Note: the PDK is modified. The flow below ran on IHP SG13G2 with a modified .lib file, in which the cells' delays, pin capacitances and power were randomly rescaled. The results are therefore not those of the original IHP SG13G2. The other PDK files (.lef, .gds, wire RC) are unchanged.

$ cat src/rtl/lmac_reg_reader_if.sv
// lmac_reg_reader_if: AXI4-Lite read-channel bundle between host bridge and lmac_reg_reader
interface lmac_reg_reader_if;
  logic [17:0] s_axil_araddr;
  logic        s_axil_arvalid;
  logic        s_axil_arready;
  logic [31:0] s_axil_rdata;
  logic [1:0]  s_axil_rresp;
  logic        s_axil_rvalid;
  logic        s_axil_rready;
  modport master (
    output s_axil_araddr, s_axil_arvalid, s_axil_rready,
    input  s_axil_arready, s_axil_rdata, s_axil_rresp, s_axil_rvalid
  );
  modport slave (
    input  s_axil_araddr, s_axil_arvalid, s_axil_rready,
    output s_axil_arready, s_axil_rdata, s_axil_rresp, s_axil_rvalid
  );
endinterface

$ cat src/rtl/lmac_reg_reader.sv
// lmac_reg_reader: turns AXI4-Lite reads into MAC register-port requests and returns the data.
// Define LMAC_REGRD_TIMEOUT_EN to add the WAIT timeout counter.
module lmac_reg_reader #(
  parameter int          TIMEOUT_CYCLES = 255,
  parameter logic [31:0] ERR_DATA       = 32'hDEADBEEF
) (
  input  logic                 clk,
  input  logic                 rst,
  lmac_reg_reader_if.slave     axil,
  output logic [15:0]          host_addr_reg,
  output logic                 reg_rd_start,
  input  logic                 reg_rd_done_out,
  input  logic [31:0]          FMAC_REGDOUT,
  output logic                 busy,
  output logic [7:0]           err_count
);
  typedef enum logic [1:0] {IDLE, ISSUE, WAIT, RESP} state_t;
  state_t      r_state, w_next;
  logic        w_mis, w_done, w_tmo, w_to_resp, w_err, w_issue;
  logic [15:0] r_addr;
  logic        r_start, r_rvalid;
  logic [31:0] r_rdata;
  logic [1:0]  r_rresp;
  logic [7:0]  r_err;
  assign w_mis     = r_state == IDLE && axil.s_axil_arvalid && axil.s_axil_araddr[1:0] != 2'b00;
  assign w_issue   = r_state == IDLE && axil.s_axil_arvalid && axil.s_axil_araddr[1:0] == 2'b00;
  assign w_done    = r_state == WAIT && reg_rd_done_out;
  assign w_to_resp = w_mis || w_done || w_tmo;
  assign w_err     = w_mis || w_tmo;
`ifdef LMAC_REGRD_TIMEOUT_EN
  logic [15:0] r_cnt;
  // counter holds the number of WAIT cycles already spent, so expiry fires in the last one
  assign w_tmo = r_state == WAIT && !reg_rd_done_out && r_cnt == 16'(TIMEOUT_CYCLES - 1);
  always_ff @(posedge clk)
    r_cnt <= (rst || r_state == ISSUE) ? '0 : (r_state == WAIT ? r_cnt + 16'd1 : r_cnt);
`else
  logic w_unused_timeout;
  assign w_unused_timeout = TIMEOUT_CYCLES == 0;
  assign w_tmo = 1'b0;
`endif
  always_ff @(posedge clk)
    r_state <= rst ? IDLE : w_next;
  always_comb begin
    w_next = r_state;
    case (r_state)
      IDLE:    w_next = !axil.s_axil_arvalid ? IDLE : (w_mis ? RESP : ISSUE);
      ISSUE:   w_next = WAIT;
      WAIT:    w_next = (w_done || w_tmo) ? RESP : WAIT;
      RESP:    w_next = axil.s_axil_rready ? IDLE : RESP;
      default: w_next = IDLE;
    endcase
  end
  always_comb begin
    axil.s_axil_arready = r_state == IDLE && !rst;
    busy                = r_state != IDLE && !rst;
  end
  always_ff @(posedge clk) begin
    if (rst) begin
      r_addr   <= '0;
      r_start  <= 1'b0;
      r_rvalid <= 1'b0;
      r_rdata  <= '0;
      r_rresp  <= '0;
      r_err    <= '0;
    end else begin
      r_start <= w_issue;
      if (w_issue) r_addr <= axil.s_axil_araddr[17:2];
      if (w_to_resp) begin
        r_rvalid <= 1'b1;
        r_rdata  <= w_err ? ERR_DATA : FMAC_REGDOUT;
        r_rresp  <= w_err ? 2'b10 : 2'b00;
        if (w_err && r_err != 8'hFF) r_err <= r_err + 8'd1;
      end else if (r_state == RESP && axil.s_axil_rready) begin
        r_rvalid <= 1'b0;
      end
    end
  end
  assign host_addr_reg      = r_addr;
  assign reg_rd_start       = r_start;
  assign axil.s_axil_rvalid = r_rvalid;
  assign axil.s_axil_rdata  = r_rdata;
  assign axil.s_axil_rresp  = r_rresp;
  assign err_count          = r_err;
endmodule

$ cat src/flat_wrapper.sv
// flat-port wrapper written by rule: the top's interface ports become plain ports
module lmac_reg_reader_flat 
#(
  parameter int          TIMEOUT_CYCLES = 255,
  parameter logic [31:0] ERR_DATA       = 32'hDEADBEEF
)
  (clk, rst, host_addr_reg, reg_rd_start, reg_rd_done_out, FMAC_REGDOUT, busy, err_count, axil_s_axil_araddr, axil_s_axil_arvalid, axil_s_axil_rready, axil_s_axil_arready, axil_s_axil_rdata, axil_s_axil_rresp, axil_s_axil_rvalid);
  lmac_reg_reader_if axil_i ();
  input  logic clk;
  input  logic rst;
  output logic [15:0] host_addr_reg;
  output logic reg_rd_start;
  input  logic reg_rd_done_out;
  input  logic [31:0] FMAC_REGDOUT;
  output logic busy;
  output logic [7:0] err_count;
  input wire logic [$bits(axil_i.s_axil_araddr)-1:0] axil_s_axil_araddr;
  input wire logic [$bits(axil_i.s_axil_arvalid)-1:0] axil_s_axil_arvalid;
  input wire logic [$bits(axil_i.s_axil_rready)-1:0] axil_s_axil_rready;
  output wire logic [$bits(axil_i.s_axil_arready)-1:0] axil_s_axil_arready;
  output wire logic [$bits(axil_i.s_axil_rdata)-1:0] axil_s_axil_rdata;
  output wire logic [$bits(axil_i.s_axil_rresp)-1:0] axil_s_axil_rresp;
  output wire logic [$bits(axil_i.s_axil_rvalid)-1:0] axil_s_axil_rvalid;
  assign axil_i.s_axil_araddr = axil_s_axil_araddr;
  assign axil_i.s_axil_arvalid = axil_s_axil_arvalid;
  assign axil_i.s_axil_rready = axil_s_axil_rready;
  assign axil_s_axil_arready = axil_i.s_axil_arready;
  assign axil_s_axil_rdata = axil_i.s_axil_rdata;
  assign axil_s_axil_rresp = axil_i.s_axil_rresp;
  assign axil_s_axil_rvalid = axil_i.s_axil_rvalid;
  lmac_reg_reader #(.TIMEOUT_CYCLES(TIMEOUT_CYCLES), .ERR_DATA(ERR_DATA)) u_core (.clk(clk), .rst(rst), .axil(axil_i), .host_addr_reg(host_addr_reg), .reg_rd_start(reg_rd_start), .reg_rd_done_out(reg_rd_done_out), .FMAC_REGDOUT(FMAC_REGDOUT), .busy(busy), .err_count(err_count));
endmodule
$ cat config.mk
export PLATFORM = ihp-sg13g2
export DESIGN_NAME = lmac_reg_reader_flat
export DESIGN_NICKNAME = d
export VERILOG_FILES = /design/src/rtl/lmac_reg_reader_if.sv /design/src/rtl/lmac_reg_reader.sv /design/src/flat_wrapper.sv
export SDC_FILE = /design/constraint.sdc
export NUM_CORES = 1
export LEC_CHECK = 0
export ABC_AREA = 0
export CELL_PAD_IN_SITES_DETAIL_PLACEMENT = 1
export CELL_PAD_IN_SITES_GLOBAL_PLACEMENT = 1
export CORE_UTILIZATION = 35
export DETAILED_ROUTE_END_ITERATION = 7
export DONT_BUFFER_PORTS = 1
export LIB_FILES = /design/modified/sg13g2_stdcell_typ_1p20V_25C.lib
export PLACE_DENSITY = 0.65
export SLEW_MARGIN = 0
export SYNTH_ARGS = -nofsm -noshare
export SYNTH_HDL_FRONTEND = slang
export SYNTH_SLANG_ARGS = --single-unit
$ cat constraint.sdc
create_clock -name clk -period 3.2 [get_ports clk]
set_clock_uncertainty 0.15 [all_clocks]
set_input_delay 0.48 -clock clk [delete_from_list [all_inputs] [get_ports clk]]
set_output_delay 0.48 -clock clk [all_outputs]
set_load 0.02 [all_outputs]
$ cat ihp-sg13g2_excerpts/config.mk
# Excerpt of ihp-sg13g2/config.mk
# The design's config.mk overrides what is set with ?=.
export DONT_USE_CELLS += \
sg13g2_lgcp_1 \
sg13g2_sighold \
sg13g2_slgcp_1 \
sg13g2_dfrbp_2
export MIN_ROUTING_LAYER    ?= Metal2
export MAX_ROUTING_LAYER    ?= Metal5
$ cat ihp-sg13g2_excerpts/tech.lef
# Excerpt of ihp-sg13g2/lef/sg13g2_tech.lef
LAYER Metal2
  TYPE ROUTING ;
  DIRECTION VERTICAL ;
  PITCH 0.48 ;
  WIDTH 0.20 ;
END Metal2
LAYER Metal3
  TYPE ROUTING ;
  DIRECTION HORIZONTAL ;
  PITCH 0.42 ;
  WIDTH 0.20 ;
END Metal3
LAYER Metal4
  TYPE ROUTING ;
  DIRECTION VERTICAL ;
  PITCH 0.48 ;
  WIDTH 0.20 ;
END Metal4
LAYER Metal5
  TYPE ROUTING ;
  DIRECTION HORIZONTAL ;
  PITCH 0.42 ;
  WIDTH 0.20 ;
END Metal5
# Excerpt of ihp-sg13g2/lef/sg13g2_stdcell.lef
SITE CoreSite
  CLASS CORE ;
  SIZE 0.48 BY 3.78 ;
END CoreSite
$ cat ihp-sg13g2_excerpts/setRC.tcl
# Excerpt of ihp-sg13g2/setRC.tcl
# Resistance in kohm and capacitance in pF, per um of wire. Final timing uses extracted values instead.
set_layer_rc -layer Metal2 -resistance 2.53519E-03 -capacitance 1.69121E-04
set_layer_rc -layer Metal3 -resistance 1.54329E-03 -capacitance 1.82832E-04
set_layer_rc -layer Metal4 -resistance 6.31424E-04 -capacitance 1.66454E-04
set_layer_rc -layer Metal5 -resistance 6.84051E-04 -capacitance 8.57431E-05
set_wire_rc -signal -resistance 2.07259E-03 -capacitance 1.73072E-04
set_wire_rc -clock -resistance 2.48603E-03 -capacitance 1.44812E-04
$ cat ihp-sg13g2_excerpts/modified/cells.lib
/* modified .lib (not the original values) */
/* An excerpt, not the whole library; the values are the modified ones that the flow read. It holds,
   for a selection of cell families, the type with the most instances after synthesis (run 1). Some
   cells of the worst setup path after layout (run 1) are included. Delay tables are given for some
   arcs of that path, cut to the rows and columns near its slews and loads. The other tables are
   samples, cut to their first index points. Everything else is left out. */
/* /design/modified/sg13g2_stdcell_typ_1p20V_25C.lib (modified) */
library (sg13g2_stdcell_typ_1p20V_25C) {
  delay_model : table_lookup;
  capacitive_load_unit (1,pf);
  leakage_power_unit : "1pW";
  time_unit : "1ns";
  voltage_unit : "1V";
  input_threshold_pct_fall : 50;
  input_threshold_pct_rise : 50;
  nom_voltage : 1.2;
  output_threshold_pct_fall : 50;
  output_threshold_pct_rise : 50;
  slew_lower_threshold_pct_fall : 20;
  slew_lower_threshold_pct_rise : 20;
  slew_upper_threshold_pct_fall : 80;
  slew_upper_threshold_pct_rise : 80;
  power_lut_template (POWER_7x7ds1) {
    variable_1 : input_transition_time;
    variable_2 : total_output_net_capacitance;
  }
  lu_table_template (TIMING_DELAY_7x7ds1) {
    variable_1 : input_net_transition;
    variable_2 : total_output_net_capacitance;
  }
  power_lut_template (passive_POWER_7x1ds1) {
    variable_1 : input_transition_time;
  }
  cell (sg13g2_a21oi_1) {
    area : 9.072;
    cell_leakage_power : 68.6862;
    pin (Y) {
      direction : "output";
      function : "!((A1*A2)+B1)";
      max_capacitance : 0.3;
      timing () {
        related_pin : "A1";
        timing_sense : negative_unate;
        timing_type : combinational;
        cell_rise (TIMING_DELAY_7x7ds1) {
          index_1 ("0.0186, 0.0966");
          index_2 ("0.001, 0.0234");
          values ( \
            "0.0928822, 0.353832", \
            "0.143843, 0.418101" \
          );
        }
      }
    }
    pin (A1) {
      direction : "input";
      capacitance : 0.00286322;
      rise_capacitance : 0.00283662;
      fall_capacitance : 0.00288982;
    }
    pin (A2) {
      direction : "input";
      capacitance : 0.00289702;
      rise_capacitance : 0.00294103;
      fall_capacitance : 0.002853;
    }
    pin (B1) {
      direction : "input";
      capacitance : 0.00273438;
      rise_capacitance : 0.00280136;
      fall_capacitance : 0.0026674;
    }
  }
  cell (sg13g2_and4_1) {
    area : 14.5152;
    cell_leakage_power : 77.4736;
    pin (X) {
      direction : "output";
      function : "(A*B*C*D)";
      max_capacitance : 0.3;
      timing () {
        related_pin : "A";
        timing_sense : positive_unate;
        timing_type : combinational;
        cell_rise (TIMING_DELAY_7x7ds1) {
          index_1 ("0.0186, 0.0966, 0.174");
          index_2 ("0.001, 0.0234, 0.039");
          values ( \
            "0.124023, 0.214348, 0.264018", \
            "0.156807, 0.24788, 0.297461", \
            "0.183583, 0.275656, 0.325567" \
          );
        }
      }
    }
    pin (A) {
      direction : "input";
      capacitance : 0.00194321;
      rise_capacitance : 0.00193225;
      fall_capacitance : 0.00195417;
    }
    pin (B) {
      direction : "input";
      capacitance : 0.00204655;
      rise_capacitance : 0.00207481;
      fall_capacitance : 0.00201827;
    }
    pin (C) {
      direction : "input";
      capacitance : 0.00204278;
      rise_capacitance : 0.00207868;
      fall_capacitance : 0.00200688;
    }
    pin (D) {
      direction : "input";
      capacitance : 0.0020493;
      rise_capacitance : 0.00209294;
      fall_capacitance : 0.00200565;
    }
  }
  cell (sg13g2_buf_1) {
    area : 7.2576;
    cell_leakage_power : 70.6029;
    pin (X) {
      direction : "output";
      function : "A";
      max_capacitance : 0.3;
      timing () {
        related_pin : "A";
        timing_sense : positive_unate;
        timing_type : combinational;
        cell_fall (TIMING_DELAY_7x7ds1) {
          index_1 ("0.0186, 0.0966");
          index_2 ("0.0234, 0.039");
          values ( \
            "0.166152, 0.219872", \
            "0.218889, 0.272711" \
          );
        }
      }
    }
    pin (A) {
      direction : "input";
      capacitance : 0.00160701;
      rise_capacitance : 0.00162784;
      fall_capacitance : 0.00158618;
    }
  }
  cell (sg13g2_dfrbpq_1) {
    area : 48.9888;
    cell_leakage_power : 280.784;
    pin (Q) {
      direction : "output";
      function : "IQ";
      max_capacitance : 0.3;
      timing () {
        related_pin : "CLK";
        timing_sense : non_unate;
        timing_type : rising_edge;
        cell_fall (TIMING_DELAY_7x7ds1) {
          index_1 ("0.0186, 0.0966, 0.174");
          index_2 ("0.001, 0.0234");
          values ( \
            "0.194399, 0.263489", \
            "0.241786, 0.311035", \
            "0.273643, 0.342855" \
          );
        }
      }
    }
    pin (CLK) {
      direction : "input";
      capacitance : 0.00199417;
      rise_capacitance : 0.00213793;
      fall_capacitance : 0.00182645;
      internal_power () {
        rise_power (passive_POWER_7x1ds1) {
          index_1 ("0.0186, 0.0966");
          values ( \
            "0.00994212, 0.00959445" \
          );
        }
      }
    }
    pin (D) {
      direction : "input";
      capacitance : 0.00102213;
      rise_capacitance : 0.00101486;
      fall_capacitance : 0.0010294;
    }
    pin (RESET_B) {
      direction : "input";
      capacitance : 0.0036624;
      rise_capacitance : 0.00366954;
      fall_capacitance : 0.00365643;
    }
    ff (IQ,IQN) {
      clear : "RESET_B'";
      clocked_on : "CLK";
      next_state : "D";
    }
  }
  cell (sg13g2_inv_1) {
    area : 5.4432;
    cell_leakage_power : 32.1316;
    pin (Y) {
      direction : "output";
      function : "!(A)";
      max_capacitance : 0.3;
      timing () {
        related_pin : "A";
        timing_sense : negative_unate;
        timing_type : combinational;
        cell_rise (TIMING_DELAY_7x7ds1) {
          index_1 ("0.0186, 0.0966, 0.174");
          index_2 ("0.001, 0.0234");
          values ( \
            "0.0246776, 0.101876", \
            "0.0478001, 0.152855", \
            "0.0593512, 0.193236" \
          );
        }
      }
    }
    pin (A) {
      direction : "input";
      capacitance : 0.00289612;
      rise_capacitance : 0.00294839;
      fall_capacitance : 0.00284387;
    }
  }
  cell (sg13g2_mux2_1) {
    area : 18.144;
    cell_leakage_power : 192.144;
    pin (X) {
      direction : "output";
      function : "(!S*A0)+(S*A1)";
      max_capacitance : 0.3;
      timing () {
        related_pin : "A0";
        timing_sense : positive_unate;
        timing_type : combinational;
        cell_rise (TIMING_DELAY_7x7ds1) {
          index_1 ("0.0186, 0.0966");
          index_2 ("0.001, 0.0234, 0.039");
          values ( \
            "0.108867, 0.206182, 0.267351", \
            "0.157805, 0.255578, 0.31688" \
          );
        }
      }
      internal_power () {
        related_pin : "S";
        rise_power (POWER_7x7ds1) {
          index_1 ("0.0186, 0.0966, 0.174");
          index_2 ("0.001, 0.0234");
          values ( \
            "0.00499222, 0.00520155", \
            "0.00494199, 0.0051407", \
            "0.00492483, 0.0050846" \
          );
        }
      }
    }
    pin (A0) {
      direction : "input";
      capacitance : 0.00272494;
      rise_capacitance : 0.00276655;
      fall_capacitance : 0.00268332;
    }
    pin (A1) {
      direction : "input";
      capacitance : 0.00282692;
      rise_capacitance : 0.00286836;
      fall_capacitance : 0.00278547;
    }
    pin (S) {
      direction : "input";
      capacitance : 0.0049493;
      rise_capacitance : 0.00499466;
      fall_capacitance : 0.00490395;
    }
  }
  cell (sg13g2_nand2_1) {
    area : 7.2576;
    cell_leakage_power : 43.0602;
    pin (Y) {
      direction : "output";
      function : "!(A*B)";
      max_capacitance : 0.3;
      timing () {
        related_pin : "A";
        timing_sense : negative_unate;
        timing_type : combinational;
        cell_rise (TIMING_DELAY_7x7ds1) {
          index_1 ("0.0186, 0.0966");
          index_2 ("0.001, 0.0234, 0.039");
          values ( \
            "0.0354401, 0.135502, 0.20295", \
            "0.0681807, 0.20204, 0.271894" \
          );
        }
      }
    }
    pin (A) {
      direction : "input";
      capacitance : 0.00227988;
      rise_capacitance : 0.00231284;
      fall_capacitance : 0.00224693;
    }
    pin (B) {
      direction : "input";
      capacitance : 0.00235271;
      rise_capacitance : 0.00244586;
      fall_capacitance : 0.00225956;
    }
  }
  cell (sg13g2_nor2_1) {
    area : 7.2576;
    cell_leakage_power : 65.5096;
    pin (Y) {
      direction : "output";
      function : "!(A+B)";
      max_capacitance : 0.3;
      timing () {
        related_pin : "B";
        timing_sense : negative_unate;
        timing_type : combinational;
        cell_rise (TIMING_DELAY_7x7ds1) {
          index_1 ("0.0966, 0.174");
          index_2 ("0.0234, 0.039");
          values ( \
            "0.33526, 0.484079", \
            "0.390141, 0.541083" \
          );
        }
      }
      internal_power () {
        related_pin : "B";
        rise_power (POWER_7x7ds1) {
          index_1 ("0.0186, 0.0966");
          index_2 ("0.001, 0.0234");
          values ( \
            "0.00184645, 0.0021918", \
            "0.00177749, 0.00198243" \
          );
        }
      }
    }
    pin (A) {
      direction : "input";
      capacitance : 0.00252376;
      rise_capacitance : 0.00250011;
      fall_capacitance : 0.00254742;
    }
    pin (B) {
      direction : "input";
      capacitance : 0.00242282;
      rise_capacitance : 0.002484;
      fall_capacitance : 0.00236163;
    }
  }
  cell (sg13g2_o21ai_1) {
    area : 9.072;
    cell_leakage_power : 87.3816;
    pin (Y) {
      direction : "output";
      function : "!((A1+A2)*B1)";
      max_capacitance : 0.3;
      timing () {
        related_pin : "A1";
        timing_sense : negative_unate;
        timing_type : combinational;
        cell_rise (TIMING_DELAY_7x7ds1) {
          index_1 ("0.0186, 0.0966, 0.174");
          index_2 ("0.001, 0.0234");
          values ( \
            "0.118978, 0.398056", \
            "0.16972, 0.455737", \
            "0.202714, 0.505102" \
          );
        }
      }
    }
    pin (A1) {
      direction : "input";
      capacitance : 0.0030344;
      rise_capacitance : 0.00311776;
      fall_capacitance : 0.00295103;
    }
    pin (A2) {
      direction : "input";
      capacitance : 0.00300654;
      rise_capacitance : 0.00317479;
      fall_capacitance : 0.00283829;
    }
    pin (B1) {
      direction : "input";
      capacitance : 0.00288867;
      rise_capacitance : 0.00296966;
      fall_capacitance : 0.00280768;
    }
  }
  cell (sg13g2_or2_1) {
    area : 9.072;
    cell_leakage_power : 48.2559;
    pin (X) {
      direction : "output";
      function : "(A+B)";
      max_capacitance : 0.3;
      timing () {
        related_pin : "A";
        timing_sense : positive_unate;
        timing_type : combinational;
        cell_fall (TIMING_DELAY_7x7ds1) {
          index_1 ("0.0966, 0.174, 0.3294");
          index_2 ("0.0234, 0.039");
          values ( \
            "0.298217, 0.355553", \
            "0.333499, 0.391275", \
            "0.386219, 0.44486" \
          );
        }
      }
    }
    pin (A) {
      direction : "input";
      capacitance : 0.00162938;
      rise_capacitance : 0.00162314;
      fall_capacitance : 0.00163561;
    }
    pin (B) {
      direction : "input";
      capacitance : 0.0015161;
      rise_capacitance : 0.00155031;
      fall_capacitance : 0.00148188;
    }
  }
  cell (sg13g2_tiehi) {
    area : 7.2576;
    cell_leakage_power : 28.4524;
    pin (L_HI) {
      direction : "output";
      function : "1";
    }
  }
}
The following results are with the modified .lib, not the original.
* Word-level counts from Yosys, hierarchy flattened
Cells that the tools add are included.
Word-level totals: logic and storage cells 37, bits of input ports 55, output and inout bits 62, register bits after elaboration 62
Operators by class: multiplexer cells 9, reductions and logical operators 16, equal/unequal tests 4, $add $sub $neg 1
Operators by type and width (number):
- 32-bit 2-to-1 mux | 1
- 8-bit by 1-bit adder with 8-bit output (second input constant) | 1
- 1-bit logical AND | 8
- 2-bit 2-to-1 mux | 4
- 8-bit != test (second input constant) | 1
- 2-bit one-hot mux with 4 select lines | 1
- 2-bit nonzero test | 3
- 2-bit equality test (second input constant) | 2
- 2-bit logical NOT | 2
- 1-bit 2-to-1 mux | 3
- 2-bit by 1-bit equality test with 1-bit output (second input constant) | 1
- 2-bit AND reduction | 1
- 1-bit logical NOT | 1
- 1-bit logical OR | 1

* Longest topological paths before layout
Gate-level depths: netlist (run 1).
depth in word-level cells 6, mapped depth 7, mapped depth without buffers 4

* Least setup slack after synthesis (run 1)
Ideal clock, no wire load.
path kind input-to-output, start input port rst, end output port axil_s_axil_arready, stages 4, arrival time 1.318 ns, slack 1.252 ns, path through buf_1 -> buf_1 -> buf_1 -> nor2_1
On the way: word-level cells in the longest chain between the ends 2
Ends and longest elaborated chain:
- start, declared | RTL line flat_wrapper.sv:10 | input logic rst;
- 1-bit logical NOT | RTL line lmac_reg_reader.sv:54 | axil.s_axil_arready = r_state == IDLE && !rst;
- 1-bit logical AND | RTL line lmac_reg_reader.sv:54
- end, declared | RTL line flat_wrapper.sv:20 | output wire logic [$bits(axil_i.s_axil_arready)-1:0] axil_s_axil_arready;
No other way between the ends.

* Worst setup path in the final report (run 1)
start register u_core.r_state[0], end output port axil_s_axil_arready
On the way: word-level cells in the longest chain between the ends 2
Ends and longest elaborated chain:
- start, declared | RTL line lmac_reg_reader.sv:18 | state_t r_state, w_next;
- start signal, assigned | RTL line lmac_reg_reader.sv:42 | r_state <= rst ? IDLE : w_next;
- 2-bit logical NOT | RTL line lmac_reg_reader.sv:54
- 1-bit logical AND | RTL line lmac_reg_reader.sv:54
No other way between the ends.

* Cells and area after synthesis (run 1), for the excerpt's cell types
Instances and area:
- dfrbpq_1 | number 61, area of all instances 2988.3 um^2
- nor2_1 | number 59, area of all instances 428.2 um^2
- nand2_1 | number 56, area of all instances 406.4 um^2
- a21oi_1 | number 32, area of all instances 290.3 um^2
- mux2_1 | number 27, area of all instances 489.9 um^2
- buf_1 | number 13, area of all instances 94.3 um^2
- inv_1 | number 4, area of all instances 21.8 um^2
- or2_1 | number 2, area of all instances 18.1 um^2
- and4_1 | number 1, area of all instances 14.5 um^2
- o21ai_1 | number 1, area of all instances 9.1 um^2
- tiehi | number 1, area of all instances 7.3 um^2
- types not in the excerpt (16) | number 40, area of all instances 495.3 um^2
- total | number 297, area of all instances 5263.6 um^2

* Cell delays on the worst setup path of the routed design (run 1)
With extracted wires. A load is pins plus wire; the timer also models wire resistance, so a delay can differ from the table's value at that load.
Start of the path: path kind reg-to-output, launch clock arrival 0.4616 ns
Arc by arc:
- dfrbpq_1 | timing arc CLK -> Q, transitions rise -> fall, input wire delay 0.0000 ns, slew at the input 0.0473 ns, fanout 4, load 0.0120 pF, arc delay 0.2457 ns
- buf_1 | timing arc A -> X, transitions fall -> fall, input wire delay 0.0001 ns, slew at the input 0.0569 ns, fanout 6, load 0.0235 pF, arc delay 0.1922 ns
- or2_1 | timing arc A -> X, transitions fall -> fall, input wire delay 0.0003 ns, slew at the input 0.1220 ns, fanout 5, load 0.0257 pF, arc delay 0.3180 ns
- nor2_1 | timing arc B -> Y, transitions fall -> rise, input wire delay 0.0003 ns, slew at the input 0.1470 ns, fanout 1, load 0.0261 pF, arc delay 0.3968 ns
At the end point: arrival time 1.6155 ns, required time 2.5700 ns, slack 0.9545 ns

The following results are with the modified .lib, not the original.
==> qor.log, run 1 <==
INFO  run_status     status=finished with violations
INFO  run_status     violations_in_the_final_reports=max-fanout violations
INFO  worst_setup_path ff2ff_path_depth=4
INFO  worst_setup_path timing.critical_path.to_type=output port
INFO  drt            drcViolationCount=0
INFO  worst_setup_path critPathKind=flip-flop to output port
INFO  timing         max_slew.worst_pin.slew=0.488ns
INFO  synthesis      synth_xor_area_share=0%
INFO  placed_design  globalplace.congestion=0.530
INFO  worst_setup_path worstSetupStartpointType=flip-flop
INFO  synthesis      synth_comb_area_leader=simple AND/OR/NAND/NOR gates
INFO  clock_network  tritoncts_num_sinks=61
INFO  clock_network  cts_made_buffers=17
INFO  clock_network  clk_root_buffer_cell=sg13g2_buf_4
INFO  synthesis      post_synth_mux_area_share=9.31%
INFO  finish         final_net_count=435
INFO  finish         post-route-cell-area=6070squm
INFO  timing         post-route-min-period=2.25ns
INFO  worst_setup_path regToRegEndpoint=u_core.err_count[6]
INFO  worst_setup_path r2r_start=u_core.err_count[1]
INFO  timing         finalSetupViolations=0
INFO  global_route   grt_pass1_wl=15.9mm
INFO  placed_design  dp_hpwl=8.02mm
INFO  synthesis      synth_compound_area_share=5.96%
INFO  finish         num_antenna_cells=0
INFO  global_route   vias_in_the_first_global_route=2,192
INFO  timing         drv_slew=0
INFO  worst_setup_path timing.critical_path.required=2.57ns
INFO  clock_network  tritoncts=built
INFO  drt            postRouteAntennaNets=0
INFO  worst_setup_path setup.reg_to_reg.worst_slack=0.97ns
INFO  global_route   grt_busiest_layer=Metal2
INFO  drt            drt_wl_total=10.8mm
INFO  synthesis      synth_cell_types=27
INFO  timing         clock.fmax=445MHz
INFO  drt            metal3RoutedLength=4.90mm
INFO  timing         slew_headroom=80.5%
INFO  min_path       hold_path_class=input port to flip-flop
INFO  clock_network  cts_repair_resize_count=0
INFO  drt            wl_metal4=9um
INFO  clock_network  clock_path_buffers=2
INFO  synthesis      yosys.area_share.simple=22.6%
INFO  finish         syn_to_final_growth=15.4%
INFO  drt            detailedRoute.firstIterationViolations=60
INFO  power          power.density=288nW/um^2
INFO  floorplan      starting_density=35.7%
INFO  drt            routedWlPerCell=28.4um
INFO  timing         final_hold_viol_count=0
INFO  synthesis      synth.yosys.warnings=1
INFO  timing         drv_fanout=1
INFO  synthesis      syn_area_per_cell=17.7squm
INFO  min_path       whs_path_depth=2
INFO  drt            route.vias.total=2,022
INFO  global_route   use_metal2=14.9%
INFO  clock_network  clock_transition_at_the_register_clock_pins_on_the_worst_setup_and_hold_paths_after_cts=0.05ns
INFO  floorplan      design.portCount=117
INFO  finish         drive_above_1_share=6.04%
INFO  drt            vias_per_cell=5.31
INFO  clock_network  clk_latency=0.46ns
INFO  synthesis      synth_seq_cells=61
INFO  floorplan      std_cell_rows=32
INFO  global_route   grt_usage=5.87%
INFO  worst_setup_path critPathLaunch=u_core.r_state[0]
INFO  global_route   grt_remaining_overflow=0
INFO  global_route   grt_max_degree=51
INFO  clock_network  htree_levels=4
INFO  synthesis      seq_area_frac_synth=56.8%
INFO  global_route   use_metal3=9.19%
INFO  placed_design  port_buffers=0
INFO  global_route   antenna_found_initial=0
INFO  timing         final.setup.tns=0ns
INFO  min_path       min_from=FMAC_REGDOUT[20]
INFO  drt            drt_pre_antenna_iters=3
INFO  synthesis      synthCells=297
INFO  floorplan      number_of_tap_instances=0
INFO  global_route   grt_util_metal4=0%
INFO  floorplan      floorplan.core_area=14,700squm
INFO  floorplan      fp.dieH=158um
INFO  power          ir_worst_vdd=0.00304V
INFO  timing         min_period_over_period=70.2%
INFO  min_path       timing.hold.worst_endpoint=u_core.axil.s_axil_rdata[20]
INFO  finish         largest_register_ffs=32
INFO  floorplan      die_w=158um
INFO  drt            metal2_length=5.91mm
INFO  worst_setup_path arrival=1.62ns
INFO  floorplan      floorplan.die_area=24,800squm
INFO  worst_setup_path worst-path-max-fanout=6
INFO  synthesis      syn-cell-area=5260squm
INFO  power          power_leakage=271nW
INFO  timing         unrepaired_setup_endpoints_after_global_routing=no
INFO  flow_run       timing.max_cap.violations=0
INFO  placed_design  placement.cell_area=5560squm
==> critical path: stages, from the launching register on <==
cell and delay (ns):
sg13g2_dfrbpq_1 0.25, sg13g2_buf_1 0.19, sg13g2_or2_1 0.32, sg13g2_nor2_1 0.40
==> worst max path at each step <==
| stage | slack, ns | end | depth (start not counted) |
|---|---|---|---|
| after CTS | 0.77 | u_core.err_count[6] | 2 |
| after detailed placement | 1.00 | u_core.axil.s_axil_rdata[13] | 6 |
| after global routing | 0.68 | u_core.err_count[5] | 4 |
| final | 0.95 | axil_s_axil_arready | 3 |
| after global placement | 1.01 | u_core.err_count[6] | 4 |
| after floorplan | 1.25 | axil_s_axil_arready | 4 |
==> layout by cell type, fill, tap and decap left out, types with 4 or more instances in the layout <==
cell | netlist | layout
sg13g2_nor2_1 | 59 | 59
sg13g2_mux2_1 | 27 | 27
sg13g2_tiehi | 1 | 61
sg13g2_nor2b_1 | 4 | 4
sg13g2_nand2b_1 | 5 | 5
sg13g2_nand3_1 | 4 | 4
sg13g2_nand2_1 | 56 | 56
sg13g2_nor3_1 | 5 | 5
sg13g2_buf_8 | 5 | 16
sg13g2_buf_1 | 13 | 23
sg13g2_inv_1 | 4 | 4
sg13g2_dfrbpq_1 | 61 | 61
sg13g2_a21oi_1 | 32 | 32
==> repair_timing <==
action	CTS	global route
setup endpoints to repair	0	0
setup buffers	0	0
hold buffers	1	1
endpoints found under the hold margin	50	1
==> synth_stat cells, drive strengths merged <==
cell type,count,share of area [%]
o21ai,1,0.17
dfrbpq,61,57
or2,2,0.34
tielo,1,0.14
a21oi,32,5.5
nand3b,2,0.48
and4,1,0.28
nand4,2,0.41
tiehi,1,0.14
nand2b,5,0.86
buf,21,4.7
nand2,56,7.7
nand3,4,0.69
nor2b,4,0.69
or3,1,0.24
mux2,27,9.3
nor3,7,1.5
and3,1,0.24
inv,4,0.41
nor4,4,1.0
a221oi,1,0.28
nor2,59,8.1
==> metrics by stage <==
| step | hold WS [ns] | utilization (%) | power (mW) | setup WS, ns | instances |
|---|---|---|---|---|---|
| 4_1_cts | 0.0290 | 40.6 | 1.77 | 0.772 | 371 |
| 6_report | 0.0481 | 41.2 | 1.75 | 0.955 | 381 |
| 3_5_place_dp | 0.389 | 37.7 | 1.16 | 1.00 | 350 |
| 5_1_grt | 0.00711 | 41.2 | 1.84 | 0.681 | 381 |
| 2_1_floorplan | 0.348 | - | 1.14 | 1.25 | 357 |
| 3_3_place_gp | 0.375 | 37.7 | 1.16 | 1.01 | 350 |
==> power breakdown <==
group | total [mW] | internal, mW | switching (mW)
clock | 0.599 | 0.424 | 0.175
combinational | 0.110 | 0.0425 | 0.0679
sequential | 1.04 | 0.986 | 0.0542
total | 1.75 | 1.45 | 0.298
==> cell families (layout without fill, tap and decap cells) <==
group / Yosys count / in the layout
simple gates: 148 / 148
flops: 61 / 61
compound gates: 34 / 34
other cells: 2 / 62
mux: 27 / 27
buf+inv: 25 / 49
==> final cells by class <==
type,count,area [sq um]
multi-input cells,209,1990
repair buffers,25,200
clock buffers,20,419
flip-flops and latches,61,2990
fillers,1024,8670
tie cells,62,450
inverters,4,21.8
==> metal layers <==
layer / up-vias / share of wire (%)
Metal1: 1135 / -
Metal5: - / 0
Metal2: 885 / 55
Metal4: 0 / 0.083
Metal3: 2 / 45
Note: power is estimated with default switching activity, not from simulation.
==> run 2, diff against run 1 <==
==> constraint.sdc (replaced) <==
create_clock -name clk -period 2.1 [get_ports clk]
set_clock_uncertainty 0.15 [all_clocks]
set_input_delay 0.315 -clock clk [delete_from_list [all_inputs] [get_ports clk]]
set_output_delay 0.315 -clock clk [all_outputs]
set_load 0.02 [all_outputs]
The following results are with the modified .lib, not the original.
==> run 2 against run 1 <==
Net effect: the run still ends with max-fanout violations unresolved; critical path depth fell by 1; register-to-register slack got worse by 0.82 ns; worst setup slack got worse by 0.81 ns; design area rose by 14%; first-iteration DRC count rose by 45%; largest cell class unchanged; final cell count rose by 14%; utilization rose by 5.8 points; sequential power rose by 52%; non-clock buffer count rose by 55; sequential share of layout area fell by 6.1 points; routed wire length rose by 13%.
==> qor.log, run 2 (synthesis gave the netlist of run 1 again) <==
INFO  clock_network  clock_path_buffers=2
INFO  floorplan      floorplan.core_area=14,700squm
INFO  timing         final_hold_viol_count=0
INFO  clock_network  tritoncts_num_sinks=61
INFO  drt            detailedRoute.firstIterationViolations=87
INFO  global_route   vias_in_the_first_global_route=2,346
INFO  finish         final_net_count=490
INFO  drt            route.vias.total=2,303
INFO  power          power.density=396nW/um^2
INFO  global_route   grt_max_degree=60
INFO  finish         drive_above_1_share=8.72%
INFO  timing         max_slew.worst_pin.slew=0.447ns
INFO  timing         min_period_over_period=93.3%
INFO  clock_network  clk_root_buffer_cell=sg13g2_buf_4
INFO  power          power_leakage=254nW
INFO  floorplan      starting_density=35.7%
INFO  finish         syn_to_final_growth=31.6%
INFO  worst_setup_path timing.critical_path.required=1.63ns
INFO  drt            vias_per_cell=5.28
INFO  worst_setup_path critPathBufInv=0
INFO  clock_network  cts_made_buffers=17
INFO  global_route   antenna_found_initial=0
INFO  drt            postRouteAntennaNets=0
INFO  timing         finalSetupViolations=0
INFO  global_route   grt_remaining_overflow=0
INFO  worst_setup_path timing.critical_path.to_type=output port
INFO  finish         fillCellCount=977
INFO  timing         drv_fanout=2
INFO  floorplan      fp.dieH=158um
INFO  min_path       hold_path_class=input port to flip-flop
INFO  timing         post-route-min-period=1.96ns
INFO  timing         unrepaired_setup_endpoints_after_global_routing=no
INFO  drt            drt_pre_antenna_iters=4
INFO  drt            drt_wl_total=12.2mm
INFO  drt            drcViolationCount=0
INFO  drt            routedWlPerCell=28.0um
INFO  run_status     status=finished with violations
INFO  worst_setup_path worst-path-max-fanout=8
INFO  clock_network  htree_levels=4
INFO  finish         final_util=47.0%
INFO  finish         multi_input_area=2010squm
INFO  floorplan      die_w=158um
INFO  global_route   grt_usage=6.24%
INFO  timing         slew_headroom=82.2%
INFO  run_status     violations_in_the_final_reports=max-fanout violations
INFO  finish         final-instance-count-excl-fill=436
INFO  clock_network  clk_latency=0.47ns
INFO  timing         drv_slew=0
INFO  placed_design  globalplace.congestion=0.528
INFO  worst_setup_path critPathKind=flip-flop to output port
INFO  global_route   grt_pass1_wl=16.9mm
INFO  placed_design  dp_hpwl=8.40mm
INFO  clock_network  tritoncts=built
INFO  power          ir_worst_vdd=0.00346V
INFO  timing         final.setup.tns=0ns
INFO  clock_network  clock_transition_at_the_register_clock_pins_on_the_worst_setup_and_hold_paths_after_cts=0.05ns
INFO  finish         largest_register_ffs=32
INFO  floorplan      number_of_tap_instances=0
INFO  worst_setup_path arrival=1.49ns
INFO  flow_run       timing.max_cap.violations=0
INFO  worst_setup_path critical-path-max-stage-delay=0.39ns
INFO  floorplan      std_cell_rows=32
INFO  worst_setup_path crit_path_top_delay_cell=sg13g2_nor2_1
INFO  finish         final_cell_mix=61 x sg13g2_dfrbpq_1, 61 x sg13g2_tiehi, 58 x sg13g2_nor2_1
INFO  worst_setup_path cp_top_family=simple AND/OR/NAND/NOR gates
INFO  worst_setup_path crit_path_cell_trace=or2_1, nor2_1
INFO  floorplan      floorplan.die_area=24,800squm
INFO  placed_design  post-place-cells=361
INFO  worst_setup_path worstSetupStartpointType=flip-flop
INFO  placed_design  port_buffers=0
INFO  floorplan      design.portCount=117
INFO  finish         register_area=2990squm
INFO  finish         num_antenna_cells=0
INFO  timing         clock.fmax=511MHz
run 2: cell count changes in the layout (fill, tap and decap cells not counted), sizes merged:
cell,before,now
buf,43,56
dlygate4sd3,2,44
run 2: what timing repair did:
action | CTS | global route
setup buffers | 0 | 10
hold buffers | 15 | 30
gates resized for setup | 0 | 6
endpoints found under the hold margin | 61 | 49
setup endpoints to repair | 0 | 30
run 2: path summary, 6_finish.rpt:
kind         cells past startpoint                           end                      from  slack [ns]
max                              2           axil_s_axil_arready         u_core.r_state[1]        0.14
min                              3  u_core.axil.s_axil_rdata[21]          FMAC_REGDOUT[21]        0.02
max reg2reg                      5       u_core.host_addr_reg[3]         u_core.r_state[1]        0.15
min reg2reg                      2      u_core.host_addr_reg[12]  u_core.host_addr_reg[12]        0.41
run 2: tightest hold or removal path: cells and delay by family:
family        cells  cell delay (ns)
mux               1             0.11
simple gates      2             0.13
run 2: power breakdown:
part           internal [mW]  total [mW]  switching [mW]
clock                  0.647       0.922           0.275
sequential              1.50        1.58          0.0816
combinational          0.119       0.239           0.120
run 2: layer usage:
metal | routed length (um) | vias up | track usage, %
Metal1 | - | 1243 | -
Metal2 | 6960 | 1047 | 15.8
Metal3 | 5200 | 13 | 9.85
Metal4 | 52 | 0 | 0
Metal5 | 0 | - | 0
run 2: per-stage QoR:
stage                     hold WS, ns  setup WS (ns)  power (mW)  instance area [sq um]
after global placement          0.270          0.164        1.77                   5640
after detailed placement        0.274          0.112        1.77                   5640
after global routing          0.00363        0.00156        2.88                   6930
final                          0.0174          0.142        2.75                   6930
after floorplan                 0.348          0.371        1.74                   5700
after CTS                      -0.243         0.0609        2.73                   6310
run 2: layout make-up:
| class | instances | share of cell area, % |
|---|---|---|
| flip-flops and latches | 61 | 43.1 |
| multi-input cells | 209 | 29.1 |
| repair buffers | 80 | 15.0 |
| tie cells | 62 | 6.49 |
| clock buffers | 20 | 6.05 |
| inverters | 4 | 0.314 |
